[src/rtl/router_pkg.sv]
// Shared receive-path types: frame geometry, frame type codes, TX request kinds
// and the rx_decode_ctrl state encoding.
package router_pkg;

    localparam int FRAME_W   = 55;
    localparam int PAYLOAD_W = 24;

    localparam logic [2:0] TYPE_TOKEN    = 3'b000;
    localparam logic [2:0] TYPE_ACK      = 3'b001;
    localparam logic [2:0] TYPE_NACK     = 3'b010;
    localparam logic [2:0] TYPE_DATA_CHK = 3'b011;
    localparam logic [2:0] TYPE_DATA_36  = 3'b100;

    typedef enum logic [1:0] {
        TX_ACK  = 2'b00,
        TX_NACK = 2'b01,
        TX_FWD  = 2'b10
    } tx_kind_e;

    typedef enum logic [2:0] {
        S_IDLE,
        S_DECODE,
        S_DELIVER,
        S_RESPOND,
        S_FORWARD,
        S_TOKEN
    } state_e;

    // Codes above DATA_36 are unassigned and must be NACKed like a bad decode.
    function automatic logic type_reserved(input logic [2:0] t);
        return t > TYPE_DATA_36;
    endfunction

endpackage

[src/rtl/decode_timeout_cnt.sv]
// Delivery wait counter: cleared on DELIVER entry, counts enabled cycles and
// flags the DELIVER_TIMEOUT-th enabled cycle.
module decode_timeout_cnt #(
    parameter int unsigned DELIVER_TIMEOUT = 255
) (
    input  logic clk,
    input  logic rst_n,
    input  logic clr,
    input  logic en,
    output logic tc
);

    localparam logic [7:0] TC_VAL = 8'(DELIVER_TIMEOUT - 1);

    logic [7:0] cnt_q, cnt_d;

    always_comb begin
        cnt_d = cnt_q;
        if (clr)
            cnt_d = '0;
        else if (en && cnt_q != 8'hFF)
            cnt_d = cnt_q + 8'd1;
    end

    always_ff @(posedge clk or negedge rst_n) begin
        if (!rst_n) cnt_q <= '0;
        else        cnt_q <= cnt_d;
    end

    // cnt_q holds the number of DELIVER cycles already completed.
    assign tc = en && (cnt_q == TC_VAL);

endmodule

[src/rtl/rx_decode_ctrl.sv]
// Receive-path sequencer: holds a frame for the decoder, then delivers, forwards,
// holds the token or requests ACK/NACK. RX_ERR_CNT_EN enables the bad-decode counter.
module rx_decode_ctrl
    import router_pkg::*;
#(
    parameter logic [3:0]  NODE_ADDR       = 4'h0,
    parameter int unsigned DELIVER_TIMEOUT = 255
) (
    input  logic                 clk,
    input  logic                 rst_n,
    input  logic                 rx_frame_vld,
    input  logic [FRAME_W-1:0]   rx_frame,
    output logic                 rx_rdy,
    output logic [FRAME_W-1:0]   dec_frame,
    input  logic [3:0]           dec_addr,
    input  logic [2:0]           dec_type,
    input  logic [PAYLOAD_W-1:0] dec_payload,
    input  logic                 dec_bad,
    output logic                 node_vld,
    output logic [PAYLOAD_W-1:0] node_data,
    input  logic                 node_rdy,
    output logic                 tx_req,
    output logic [1:0]           tx_kind,
    output logic [FRAME_W-1:0]   tx_frame,
    input  logic                 tx_ack,
    output logic                 token_held,
    input  logic                 token_release,
    output logic                 ack_rcvd,
    output logic                 nack_rcvd,
    output logic [7:0]           err_cnt
);

    state_e                 state_q, state_d;
    logic [FRAME_W-1:0]     dec_frame_q, dec_frame_d;
    logic [PAYLOAD_W-1:0]   node_data_q, node_data_d;
    tx_kind_e               tx_kind_q, tx_kind_d;
    logic                   ack_rcvd_q, ack_rcvd_d;
    logic                   nack_rcvd_q, nack_rcvd_d;
    logic                   cnt_clr, cnt_en, cnt_tc;
`ifdef RX_ERR_CNT_EN
    logic [7:0]             err_cnt_q, err_cnt_d;
`endif

    decode_timeout_cnt #(.DELIVER_TIMEOUT(DELIVER_TIMEOUT)) u_timeout (
        .clk   (clk),
        .rst_n (rst_n),
        .clr   (cnt_clr),
        .en    (cnt_en),
        .tc    (cnt_tc)
    );

    always_comb begin
        state_d     = state_q;
        dec_frame_d = dec_frame_q;
        node_data_d = node_data_q;
        tx_kind_d   = tx_kind_q;
        ack_rcvd_d  = 1'b0;
        nack_rcvd_d = 1'b0;
        cnt_clr     = 1'b0;
        cnt_en      = 1'b0;
`ifdef RX_ERR_CNT_EN
        err_cnt_d   = err_cnt_q;
`endif
        case (state_q)
            S_IDLE: begin
                if (rx_frame_vld) begin
                    dec_frame_d = rx_frame;
                    state_d     = S_DECODE;
                end
            end
            S_DECODE: begin
                cnt_clr = 1'b1;
                if (dec_bad || type_reserved(dec_type)) begin
`ifdef RX_ERR_CNT_EN
                    if (err_cnt_q != 8'hFF) err_cnt_d = err_cnt_q + 8'd1;
`endif
                    tx_kind_d = TX_NACK;
                    state_d   = S_RESPOND;
                end else if (dec_type == TYPE_TOKEN) begin
                    state_d = S_TOKEN;
                end else if (dec_type == TYPE_ACK) begin
                    ack_rcvd_d = 1'b1;
                    state_d    = S_IDLE;
                end else if (dec_type == TYPE_NACK) begin
                    nack_rcvd_d = 1'b1;
                    state_d     = S_IDLE;
                end else if (dec_addr == NODE_ADDR) begin
                    node_data_d = dec_payload;
                    state_d     = S_DELIVER;
                end else begin
                    tx_kind_d = TX_FWD;
                    state_d   = S_FORWARD;
                end
            end
            S_DELIVER: begin
                cnt_en = 1'b1;
                // A node_rdy landing on the timeout cycle still wins.
                if (node_rdy) begin
                    tx_kind_d = TX_ACK;
                    state_d   = S_RESPOND;
                end else if (cnt_tc) begin
                    tx_kind_d = TX_NACK;
                    state_d   = S_RESPOND;
                end
            end
            S_RESPOND, S_FORWARD: begin
                if (tx_ack) state_d = S_IDLE;
            end
            S_TOKEN: begin
                if (token_release) begin
                    tx_kind_d = TX_FWD;
                    state_d   = S_FORWARD;
                end
            end
            default: state_d = S_IDLE;
        endcase
    end

    always_ff @(posedge clk or negedge rst_n) begin
        if (!rst_n) begin
            state_q     <= S_IDLE;
            dec_frame_q <= '0;
            node_data_q <= '0;
            tx_kind_q   <= TX_ACK;
            ack_rcvd_q  <= 1'b0;
            nack_rcvd_q <= 1'b0;
        end else begin
            state_q     <= state_d;
            dec_frame_q <= dec_frame_d;
            node_data_q <= node_data_d;
            tx_kind_q   <= tx_kind_d;
            ack_rcvd_q  <= ack_rcvd_d;
            nack_rcvd_q <= nack_rcvd_d;
        end
    end

`ifdef RX_ERR_CNT_EN
    always_ff @(posedge clk or negedge rst_n) begin
        if (!rst_n) err_cnt_q <= '0;
        else        err_cnt_q <= err_cnt_d;
    end
    assign err_cnt = err_cnt_q;
`else
    assign err_cnt = 8'h00;
`endif

    // Receipt pulses are registered, so they appear in the IDLE cycle after DECODE.
    assign rx_rdy     = (state_q == S_IDLE);
    assign node_vld   = (state_q == S_DELIVER);
    assign tx_req     = (state_q == S_RESPOND) || (state_q == S_FORWARD);
    assign token_held = (state_q == S_TOKEN);
    assign dec_frame  = dec_frame_q;
    assign tx_frame   = dec_frame_q;
    assign node_data  = node_data_q;
    assign tx_kind    = tx_kind_q;
    assign ack_rcvd   = ack_rcvd_q;
    assign nack_rcvd  = nack_rcvd_q;

endmodule

[config.mk]
export PLATFORM = asap7
export DESIGN_NAME = rx_decode_ctrl
export DESIGN_NICKNAME = d
export VERILOG_FILES = /design/src/rtl/router_pkg.sv /design/src/rtl/decode_timeout_cnt.sv /design/src/rtl/rx_decode_ctrl.sv
export SDC_FILE = /design/constraint.sdc
export NUM_CORES = 1
export LEC_CHECK = 0
export ABC_CLOCK_PERIOD_IN_PS = 330
export BUFFER_PORTS_ARGS = -buffer_cell BUFx2_ASAP7_75t_R
export CAP_MARGIN = 20
export CORE_MARGIN = 1.2
export CORE_UTILIZATION = 40
export CORNER = BC
export CTS_CLUSTER_DIAMETER = 10
export DETAILED_ROUTE_END_ITERATION = 16
export PLACE_DENSITY = 0.79
export SLEW_MARGIN = 20
export SYNTH_ARGS = -nofsm -noshare
export SYNTH_HDL_FRONTEND = slang
export SYNTH_SLANG_ARGS = --single-unit
[constraint.sdc]
# times in ps, capacitances in fF
create_clock -name clk -period 330 [get_ports clk]
set_clock_uncertainty 15 [all_clocks]
set_input_delay 33 -clock clk [delete_from_list [all_inputs] [get_ports clk]]
set_output_delay 33 -clock clk [all_outputs]
set_load 2 [all_outputs]
==> flow_metrics.env, run 1 <==
export IMPL_outcome="finished, final reports clean"
export IMPL_grtUsageTotal=0.0896
export IMPL_grt_pass1_vias=5750
export IMPL_clock_sinks=94
export IMPL_worstSkewPairLatency_ps=49
export IMPL_hpwl_mm=1.25
export IMPL_area_growth_pct=47.6
export IMPL_cp_end_kind="output pin"
export IMPL_crit_arrival_ps=224
export IMPL_whs_path_depth=4
export IMPL_root_buffer="BUFx4"
export IMPL_wl_mm=1.77
export IMPL_timing_rr_start="state_q[2]"
export IMPL_hp_start="dec_payload[19]"
export IMPL_cts_inserted_buffers=9
export IMPL_cts_resized=0
export IMPL_overflow=0
export IMPL_postRouteAntennaNets=0
export IMPL_path_max_fanout=9
export IMPL_fmax_mhz=3680
export IMPL_clk_path_buf_depth=2
export IMPL_synth_area_leaders="DFFASRHQNx1 52%, AO21x1 11%, NOR2x1 11%"
export IMPL_required_ps=282
export IMPL_synth_common_cells="95 x INVx1, 94 x DFFASRHQNx1, 83 x AO21x1, 82 x NOR2x1, 76 x BUFx2"
export IMPL_reg2reg_to="u_timeout.cnt_q[5]"
export IMPL_syn_inst=511
export IMPL_ioPinCount=243
export IMPL_drive_above_1_share=0.472
export IMPL_die_h_um=15.4
export IMPL_combPwrFrac=0.541
export IMPL_dr_total_vias=5968
export IMPL_setup_viol=0
export IMPL_htreeDepth=3
export IMPL_critical_path_slowest_cell="DFFASRHQNx1"
export IMPL_wl_m3_um=813
export IMPL_finish_utilization=0.609
export IMPL_yosysMostFrequentCell="INVx1"
export IMPL_final_seq_area_um2=35.6
export IMPL_min_period_ps=272
export IMPL_diodes=0
export IMPL_max_stage_delay_ps=61
export IMPL_num_rows=47
export IMPL_mappedNetlistArea_um2=67.9
export IMPL_rsz0062_at_grt="false"
export IMPL_drc=0
export IMPL_min_period_over_period=0.824
export IMPL_multiInputGateArea_um2=21.6
export IMPL_rrSetupSlack_ps=85
export IMPL_path_clk_slew_ps=21
export IMPL_p_sw_w=0.000959
export IMPL_leakagePower_nw=47.6
export IMPL_hold_class="input pin to flop"
export IMPL_final_cells=1042
export IMPL_p_int_w=0.00143
export IMPL_grt_max_degree=48
export IMPL_gp_congestion=0.558
export IMPL_dr_max_layer_used="M5"
export IMPL_core_um2=164
export IMPL_die_width_um=15.4
export IMPL_synth_top_cell_by_area="DFFASRHQNx1"
export IMPL_wl_per_cell_um=1.70
export IMPL_start_kind="flop"
export IMPL_drt_iter0_drc=160
export IMPL_placedCellCount=859
export IMPL_critPathBufInv=3
export IMPL_rr_worst_depth=6
export IMPL_via_per_inst=5.73
export IMPL_start_util=0.413
export IMPL_grt_pass1_wl_mm=2.84
export IMPL_nFillCells=790
export IMPL_yosys_warnings=1
export IMPL_seqPwrFrac=0.354
export IMPL_syn_area_per_cell_um2=0.133
export IMPL_worst_pin_slew_ps=112
export IMPL_synthArstFlopShare=1.00
export IMPL_yosysSeqAreaShare=0.525
export IMPL_tritoncts="done"
export IMPL_synth_top_cell_area_share=0.525
export IMPL_holdPathEnd="node_data[19]"
export IMPL_portBuffers=234
export IMPL_dr_wl_m4_um=212
export IMPL_hold_violations=0
export IMPL_powerDensity_mw_per_mm2=23800
export IMPL_postCtsSetupBuffers=0
export IMPL_cap_violations=0
export IMPL_p_sw_frac=0.402
export IMPL_tns_ps=0
export IMPL_synth_main_ff_cell="DFFASRHQNx1"
export IMPL_synth_seq_cells=94
export IMPL_die_area_um2=238
export IMPL_crit_type="flop to output pin"
export IMPL_worst_path_dominant_cell_family="buffers and inverters"
export IMPL_pwr_share_clk=0.105
export IMPL_worstPathCellList="INVx1 -> OR3x1 -> INVx3 -> BUFx2"
export IMPL_peakVddDrop_mv=5.20
export IMPL_cts_hold_buf=167
export IMPL_relSlewSlack=0.649
export IMPL_ys_types=29
export IMPL_drt_first_pass_iters=4
export IMPL_final_max_slew_viol_count=0
export IMPL_wl_m2_um=629
export IMPL_nets=1036
-- cell type report --
class	instances	area share
flip-flops and latches	94	0.355
tie cells	102	0.0445
inverters	97	0.0428
clock buffers	12	0.0134
well taps	94	0.0273
repair buffers	406	0.298
multi-input cells	233	0.215
clock inverters	4	0.00349
-- power groups by stage --
stage	logic [W]	registers, W	clock network (W)
after floorplan	0.000956	0.000829	0
after global placement	0.00123	0.000855	0
after detailed placement	0.00124	0.000855	0
after CTS	0.00129	0.000844	0.000256
after global routing	0.00135	0.000859	0.000267
final	0.00129	0.000845	0.000251
-- worst min-delay path, cell delays in order --
cell,delay (ps)
BUFx2,11
BUFx2,12
BUFx2,12
AO21x1,14
-- flip-flops by register name, summed over array words and instances (netlist names) --
register and cells:
ack_rcvd 1, dec_frame 55, nack_rcvd 1, node_data 24, state_q 3, tx_kind 2, u_timeout.cnt_q 8
-- logic make-up after synthesis --
group	count (synthesis)	synth area share
buffers and inverters	182	0.156
XOR/XNOR	3	0.00708
other	2	0.00129
flip-flops	94	0.525
AO/OA/AOI/OAI	107	0.149
AND/OR/NAND/NOR	123	0.162
-- worst max-delay path by stage --
stage                           from                 end  slack, ps  cells past startpoint
final                     state_q[2]            node_vld         58                      4
after global routing      state_q[2]            node_vld         48                      4
after CTS                 state_q[2]            node_vld         58                      4
after detailed placement  state_q[2]  u_timeout.cnt_q[5]         88                      6
after global placement    state_q[2]  u_timeout.cnt_q[5]         90                      6
after floorplan           state_q[2]  u_timeout.cnt_q[5]        108                      7
-- metal layers --
metal,global-route usage,vias up
M4,0.0373,120
M6,0,0
M3,0.173,486
M7,0,-
M5,0.0394,0
M1,-,2279
M2,0.190,3083
-- placed cells by master, fill, tap and decap left out, types with 2 or more instances in the layout --
cell type    instances
TIELOx1              8
XNOR2x2              2
BUFx2              402
AND3x1               8
BUFx8                2
OA211x2              5
OAI21x1              4
NOR2x1              82
NAND2x1              5
INVx3                2
AND2x2               5
BUFx4                9
TIEHIx1             94
INVx1               95
DFFASRHQNx1         94
BUFx3                2
BUFx6f               3
OR5x1                4
AO21x1              83
AOI21x1              4
OR3x1               10
INVx4                2
OA21x2               7
OR4x1                6
-- through the flow --
step | instance area, µm² | setup slack (ps) | total power, W | hold slack [ps]
after floorplan | 72.3 | 108 | 0.00178 | 1.10
after global placement | 86.4 | 89.8 | 0.00208 | 24.4
after detailed placement | 86.4 | 88.1 | 0.00209 | 24.5
after CTS | 100 | 57.6 | 0.00239 | 1.35
after global routing | 100 | 48.0 | 0.00248 | 0.298
final | 100 | 58.2 | 0.00239 | 2.80
Note: power is estimated with default switching activity, not from simulation.
==> run 2, diff against run 1 <==
--- a/config.mk
+++ b/config.mk
@@ -5,7 +5,7 @@
 export SDC_FILE = /design/constraint.sdc
 export NUM_CORES = 1
 export LEC_CHECK = 0
-export ABC_CLOCK_PERIOD_IN_PS = 330
+export ABC_CLOCK_PERIOD_IN_PS = 230
 export BUFFER_PORTS_ARGS = -buffer_cell BUFx2_ASAP7_75t_R
 export CAP_MARGIN = 20
 export CORE_MARGIN = 1.2
@@ -13,7 +13,7 @@
 export CORNER = BC
 export CTS_CLUSTER_DIAMETER = 10
 export DETAILED_ROUTE_END_ITERATION = 16
-export PLACE_DENSITY = 0.79
+export PLACE_DENSITY = 0.81
 export SLEW_MARGIN = 20
 export SYNTH_ARGS = -nofsm -noshare
 export SYNTH_HDL_FRONTEND = slang
==> constraint.sdc (replaced) <==
# times in ps, capacitances in fF
create_clock -name clk -period 230 [get_ports clk]
set_clock_uncertainty 15 [all_clocks]
set_input_delay 23 -clock clk [delete_from_list [all_inputs] [get_ports clk]]
set_output_delay 23 -clock clk [all_outputs]
set_load 2 [all_outputs]
==> run 2 against run 1 <==
Die area stayed put. First-iteration DRC count rose by 17%. Via count rose by 8.3%. Combinational power up 73%. Count of clock-buffer cells in the layout did not move. Global-route usage rose by 0.43 points. Highest routed layer unchanged.
==> flow_metrics.env, run 2 (synthesis gave the netlist of run 1 again) <==
export IMPL_drc=0
export IMPL_diodes=0
export IMPL_area_growth_pct=58.1
export IMPL_crit_type="flop to flop"
export IMPL_pwr_share_clk=0.099
export IMPL_nets=1130
export IMPL_tns_ps=0
export IMPL_setup_ws_ps=6.62
export IMPL_worst_path_dominant_cell_family="buffers and inverters"
export IMPL_path_max_fanout=50
export IMPL_min_period_over_period=0.971
export IMPL_setup_viol=0
export IMPL_crit_arrival_ps=254
export IMPL_die_h_um=15.4
export IMPL_worstPathCellList="BUFx3 -> AND3x1 -> AND2x2 -> BUFx8 -> NOR2x1 -> AO21x1 -> BUFx2"
export IMPL_root_buffer="BUFx4"
export IMPL_largest_reg_flops=55
export IMPL_grtUsageTotal=0.0939
export IMPL_pre_cts_slack_ps=13.9
export IMPL_min_period_ps=223
export IMPL_whs_path_depth=4
export IMPL_cp_end_kind="flop"
export IMPL_dr_total_vias=6465
export IMPL_grt_pass1_vias=5886
export IMPL_via_per_inst=5.69
export IMPL_relSlewSlack=0.734
export IMPL_finish_utilization=0.653
export IMPL_tritoncts="done"
export IMPL_placedCellCount=867
export IMPL_wl_per_cell_um=1.75
export IMPL_final_cells=1136
export IMPL_ioPinCount=243
export IMPL_worstSkewPairLatency_ps=49
export IMPL_gp_congestion=0.560
export IMPL_dr_wl_m4_um=275
export IMPL_die_area_um2=238
export IMPL_crit_cells=7
export IMPL_peakVddDrop_mv=8.48
export IMPL_required_ps=261
export IMPL_path_clk_slew_ps=20
export IMPL_drt_first_pass_iters=4
export IMPL_start_kind="flop"
export IMPL_critical_path_slowest_cell="DFFASRHQNx1"
export IMPL_hpwl_mm=1.29
export IMPL_dr_max_layer_used="M5"
export IMPL_seqPwrFrac=0.315
export IMPL_portBuffers=234
export IMPL_final_cell_mix="486 x BUFx2, 95 x INVx1, 94 x DFFASRHQNx1, 94 x TIEHIx1, 83 x AO21x1"
export IMPL_critPathBufInv=3
export IMPL_postRouteAntennaNets=0
export IMPL_cap_violations=0
export IMPL_rr_worst_depth=7
export IMPL_hold_violations=0
export IMPL_worst_pin_slew_ps=85.2
export IMPL_core_um2=164
export IMPL_grt_max_degree=51
export IMPL_p_sw_frac=0.389
export IMPL_drt_iter0_drc=187
export IMPL_p_int_w=0.00232
export IMPL_overflow=0
export IMPL_wl_m2_um=635
export IMPL_place_area_um2=87.1
export IMPL_htreeDepth=3
export IMPL_final_common_cell="BUFx2"
export IMPL_drive_above_1_share=0.520
export IMPL_wl_m3_um=962
export IMPL_grt_pass1_wl_mm=2.92
export IMPL_final_max_slew_viol_count=0
export IMPL_powerDensity_mw_per_mm2=35400
export IMPL_stdcell_area_um2=107
export IMPL_clock_sinks=94
export IMPL_clk_path_buf_depth=2
export IMPL_wl_mm=1.98
export IMPL_combPwrFrac=0.586
export IMPL_cts_inserted_buffers=9
export IMPL_outcome="finished, final reports clean"
export IMPL_hold_class="input pin to flop"
export IMPL_fmax_mhz=4480
export IMPL_p_sw_w=0.00148
export IMPL_num_rows=47
export IMPL_die_width_um=15.4
export IMPL_start_util=0.413
export IMPL_max_stage_delay_ps=48
export IMPL_leakagePower_nw=53.1
-- run 2: cell count changes in the layout (fill, tap and decap cells not counted) --
cell and delta:
INVx4 -2, BUFx6f -1, BUFx2 +84, INVx5 +1
BUFx3 +9, OR3x2 +1, OR3x1 -1, BUFx8 +2
INVx3 +1
-- run 2: stage by stage --
stage                     power (W)  hold slack [ps]
after CTS                   0.00367            -31.2
after global routing        0.00395             1.79
after global placement      0.00302             20.0
final                       0.00380             3.33
after floorplan             0.00256            -8.90
after detailed placement    0.00303             20.8
-- run 2: final cells by class --
type	instances	area [µm²]
fill	764	57.1
timing repair buffer	500	36.9
sequential	94	35.6
multi-input combinational	233	21.6
tie	102	4.46
inverter	97	4.29
tap	94	2.74
clock buffer	12	1.44
clock inverter	4	0.350
-- run 2: what timing repair did --
action | in CTS | in global routing
hold buffers | 178 | 74
hold endpoints to repair | 102 | 26
endpoints found under the setup margin | 1 | 11
resized for setup | 0 | 2
setup buffers | 1 | 0
-- run 2: path summary, 6_finish.rpt --
check / end / slack [ps] / from
hold / removal: state_q[2] / 3 / dec_bad
min in group asynchronous: dec_frame[46] / 9 / rst_n
setup / recovery: dec_frame[33] / 7 / state_q[0]
hold reg to reg: u_timeout.cnt_q[7] / 25 / u_timeout.cnt_q[7]
max in group asynchronous: dec_frame[28] / 159 / rst_n
setup reg to reg: dec_frame[33] / 7 / state_q[0]
-- run 2: routing by layer --
layer | GRT usage | vias to the layer above
M1 | - | 2467
M5 | 0.0394 | 0
M6 | 0 | 0
M4 | 0.0471 | 127
M2 | 0.192 | 3343
M3 | 0.183 | 528
M7 | 0 | -
-- run 2: power by group through the flow --
stage / logic, W / registers, W / clock network (W)
3_3_place_gp: 0.00180 / 0.00121 / 0
3_5_place_dp: 0.00182 / 0.00122 / 0
4_1_cts: 0.00210 / 0.00119 / 0.000384
6_report: 0.00223 / 0.00120 / 0.000376
2_1_floorplan: 0.00137 / 0.00119 / 0
5_1_grt: 0.00233 / 0.00121 / 0.000400
-- run 2: tightest hold or removal path: stages --
cell    delay [ps]
BUFx2           10
BUFx2           15
NOR2x1          14
AO32x1          18
==> run 3, diff against run 2 <==
--- a/config.mk
+++ b/config.mk
@@ -13,6 +13,8 @@
 export CORNER = BC
 export CTS_CLUSTER_DIAMETER = 10
 export DETAILED_ROUTE_END_ITERATION = 16
+export GPL_ROUTABILITY_DRIVEN = 0
+export HOLD_SLACK_MARGIN = 15.0
 export PLACE_DENSITY = 0.81
 export SLEW_MARGIN = 20
 export SYNTH_ARGS = -nofsm -noshare
==> run 3 against run 2 <==
The run now ends with setup timing unresolved. Register-to-register slack got worse by 9.8 ps. Cell count increased by 8.6%. Fmax shrank 4.2%. Final area grew 6.7%. Wire length increased by 18%. Die area stayed put. Non-clock buffer count up 98. Critical path type unchanged. Largest cell class unchanged.
==> flow_metrics.env, run 3 (synthesis gave the netlist of run 1 again) <==
export IMPL_outcome="finished, violations left"
export IMPL_violations="setup timing"
export IMPL_whs_path_depth=5
export IMPL_crit_type="flop to flop"
export IMPL_die_width_um=15.4
export IMPL_timing_rr_start="state_q[0]"
export IMPL_cp_end_kind="flop"
export IMPL_pre_cts_slack_ps=13.9
export IMPL_wl_mm=2.34
export IMPL_grt_pass1_wl_mm=2.94
export IMPL_p_int_w=0.00234
export IMPL_clk_path_buf_depth=2
export IMPL_dr_total_vias=7197
export IMPL_overflow=0
export IMPL_drt_iter0_drc=134
export IMPL_drc=0
export IMPL_powerDensity_mw_per_mm2=33800
export IMPL_hold_violations=0
export IMPL_die_h_um=15.4
export IMPL_final_cell_mix="584 x BUFx2, 95 x INVx1, 94 x DFFASRHQNx1, 94 x TIEHIx1, 83 x AO21x1"
export IMPL_ioPinCount=243
export IMPL_holdPathEnd="state_q[0]"
export IMPL_grt_max_degree=51
export IMPL_start_util=0.413
export IMPL_dr_wl_m4_um=302
export IMPL_rrSetupSlack_ps=-3
export IMPL_required_ps=260
export IMPL_min_period_over_period=1.01
export IMPL_relSlewSlack=0.702
export IMPL_wl_per_cell_um=1.90
export IMPL_fmax_mhz=4290
export IMPL_power_w=0.00387
export IMPL_start_kind="flop"
export IMPL_reg2reg_to="dec_frame[25]"
export IMPL_grt_pass1_vias=5881
export IMPL_grtUsageTotal=0.0946
export IMPL_setup_viol=6
export IMPL_via_per_inst=5.83
export IMPL_peakVddDrop_mv=8.43
export IMPL_stdcell_area_um2=115
export IMPL_die_area_um2=238
export IMPL_rr_worst_depth=7
export IMPL_crit_arrival_ps=263
export IMPL_portBuffers=234
export IMPL_hpwl_mm=1.29
export IMPL_diodes=0
export IMPL_root_buffer="BUFx4"
export IMPL_core_um2=164
export IMPL_num_rows=47
export IMPL_cap_violations=0
export IMPL_drt_first_pass_iters=4
export IMPL_leakagePower_nw=57.5
export IMPL_clock_sinks=94
export IMPL_cts_inserted_buffers=9
export IMPL_drive_above_1_share=0.561
export IMPL_setup_ws_ps=-3.14
export IMPL_worst_pin_slew_ps=95.2
export IMPL_final_common_cell="BUFx2"
export IMPL_p_sw_w=0.00153
export IMPL_tritoncts="done"
export IMPL_worstSkewPairLatency_ps=49
export IMPL_path_max_fanout=50
export IMPL_path_clk_slew_ps=21
export IMPL_place_area_um2=87.1
export IMPL_postRouteAntennaNets=0
export IMPL_nets=1228
export IMPL_hp_start="rx_frame_vld"
export IMPL_nFillCells=685
export IMPL_p_sw_frac=0.395
export IMPL_seqPwrFrac=0.310
export IMPL_wl_m3_mm=1.20
export IMPL_final_max_slew_viol_count=0
export IMPL_hold_class="input pin to flop"
export IMPL_wl_m2_um=703
export IMPL_combPwrFrac=0.592
export IMPL_area_growth_pct=68.7
export IMPL_htreeDepth=3
export IMPL_min_period_ps=233
export IMPL_pwr_share_clk=0.098
export IMPL_largest_reg_flops=55
[run 3: worst max-delay path by stage]
stage | start | endpoint | slack, ps | cells after the start
finish | state_q[0] | dec_frame[25] | -3 | 7
global route | state_q[0] | dec_frame[18] | -4 | 7
CTS | state_q[0] | node_vld | 6 | 4
detailed placement | u_timeout.cnt_q[4] | state_q[2] | 14 | 5
global placement | u_timeout.cnt_q[4] | state_q[2] | 15 | 5
floorplan | state_q[2] | u_timeout.cnt_q[5] | 8 | 7
[run 3: layer usage]
metal	GRT usage	part of all wire	vias up
M1	-	-	2663
M2	0.195	0.30	3721
M3	0.185	0.51	671
M4	0.0461	0.13	142
M5	0.0394	0.057	0
M6	0	0	0
M7	0	0	-
[run 3: critical path: stages (launching register included)]
cell         delay, ps
DFFASRHQNx1         48
BUFx3               21
AND3x1              21
AND2x2              21
BUFx8               27
NOR2x1              16
AO21x1              18
BUFx2               13
[run 3: area by class of cell]
class,count,area [µm²],area share
Timing Repair Buffer,598,44.0,0.384
Clock inverter,4,0.350,0.00306
Tie cell,102,4.46,0.0390
Multi-Input combinational cell,233,21.6,0.189
Inverter,97,4.29,0.0374
Tap cell,94,2.74,0.0239
Sequential cell,94,35.6,0.311
Clock buffer,12,1.44,0.0126
[run 3: power groups by stage]
stage | logic [W] | clock network [W] | registers (W)
4_1_cts | 0.00209 | 0.000384 | 0.00119
2_1_floorplan | 0.00137 | 0 | 0.00119
3_3_place_gp | 0.00180 | 0 | 0.00121
5_1_grt | 0.00239 | 0.000401 | 0.00122
3_5_place_dp | 0.00182 | 0 | 0.00122
6_report | 0.00229 | 0.000379 | 0.00120
[run 3: repair_timing]
action                                  in CTS  in global routing
setup buffers                                1                  0
resized for setup                            0                  3
hold buffers                               179                171
gates cloned                                 0                  0
endpoints found under the setup margin       1                 13
endpoints found under the hold margin      179                 85
[run 3: stage by stage]
step                      instances  hold WS (ps)  utilization  TNS (ps)
after floorplan                 611         -8.90            -         0
after global placement          867          20.0        0.529         0
after detailed placement        867          20.8        0.529         0
after CTS                      1063         -31.2        0.620         0
after global routing           1234          14.9        0.696     -13.7
final                          1234          15.4        0.696     -12.5
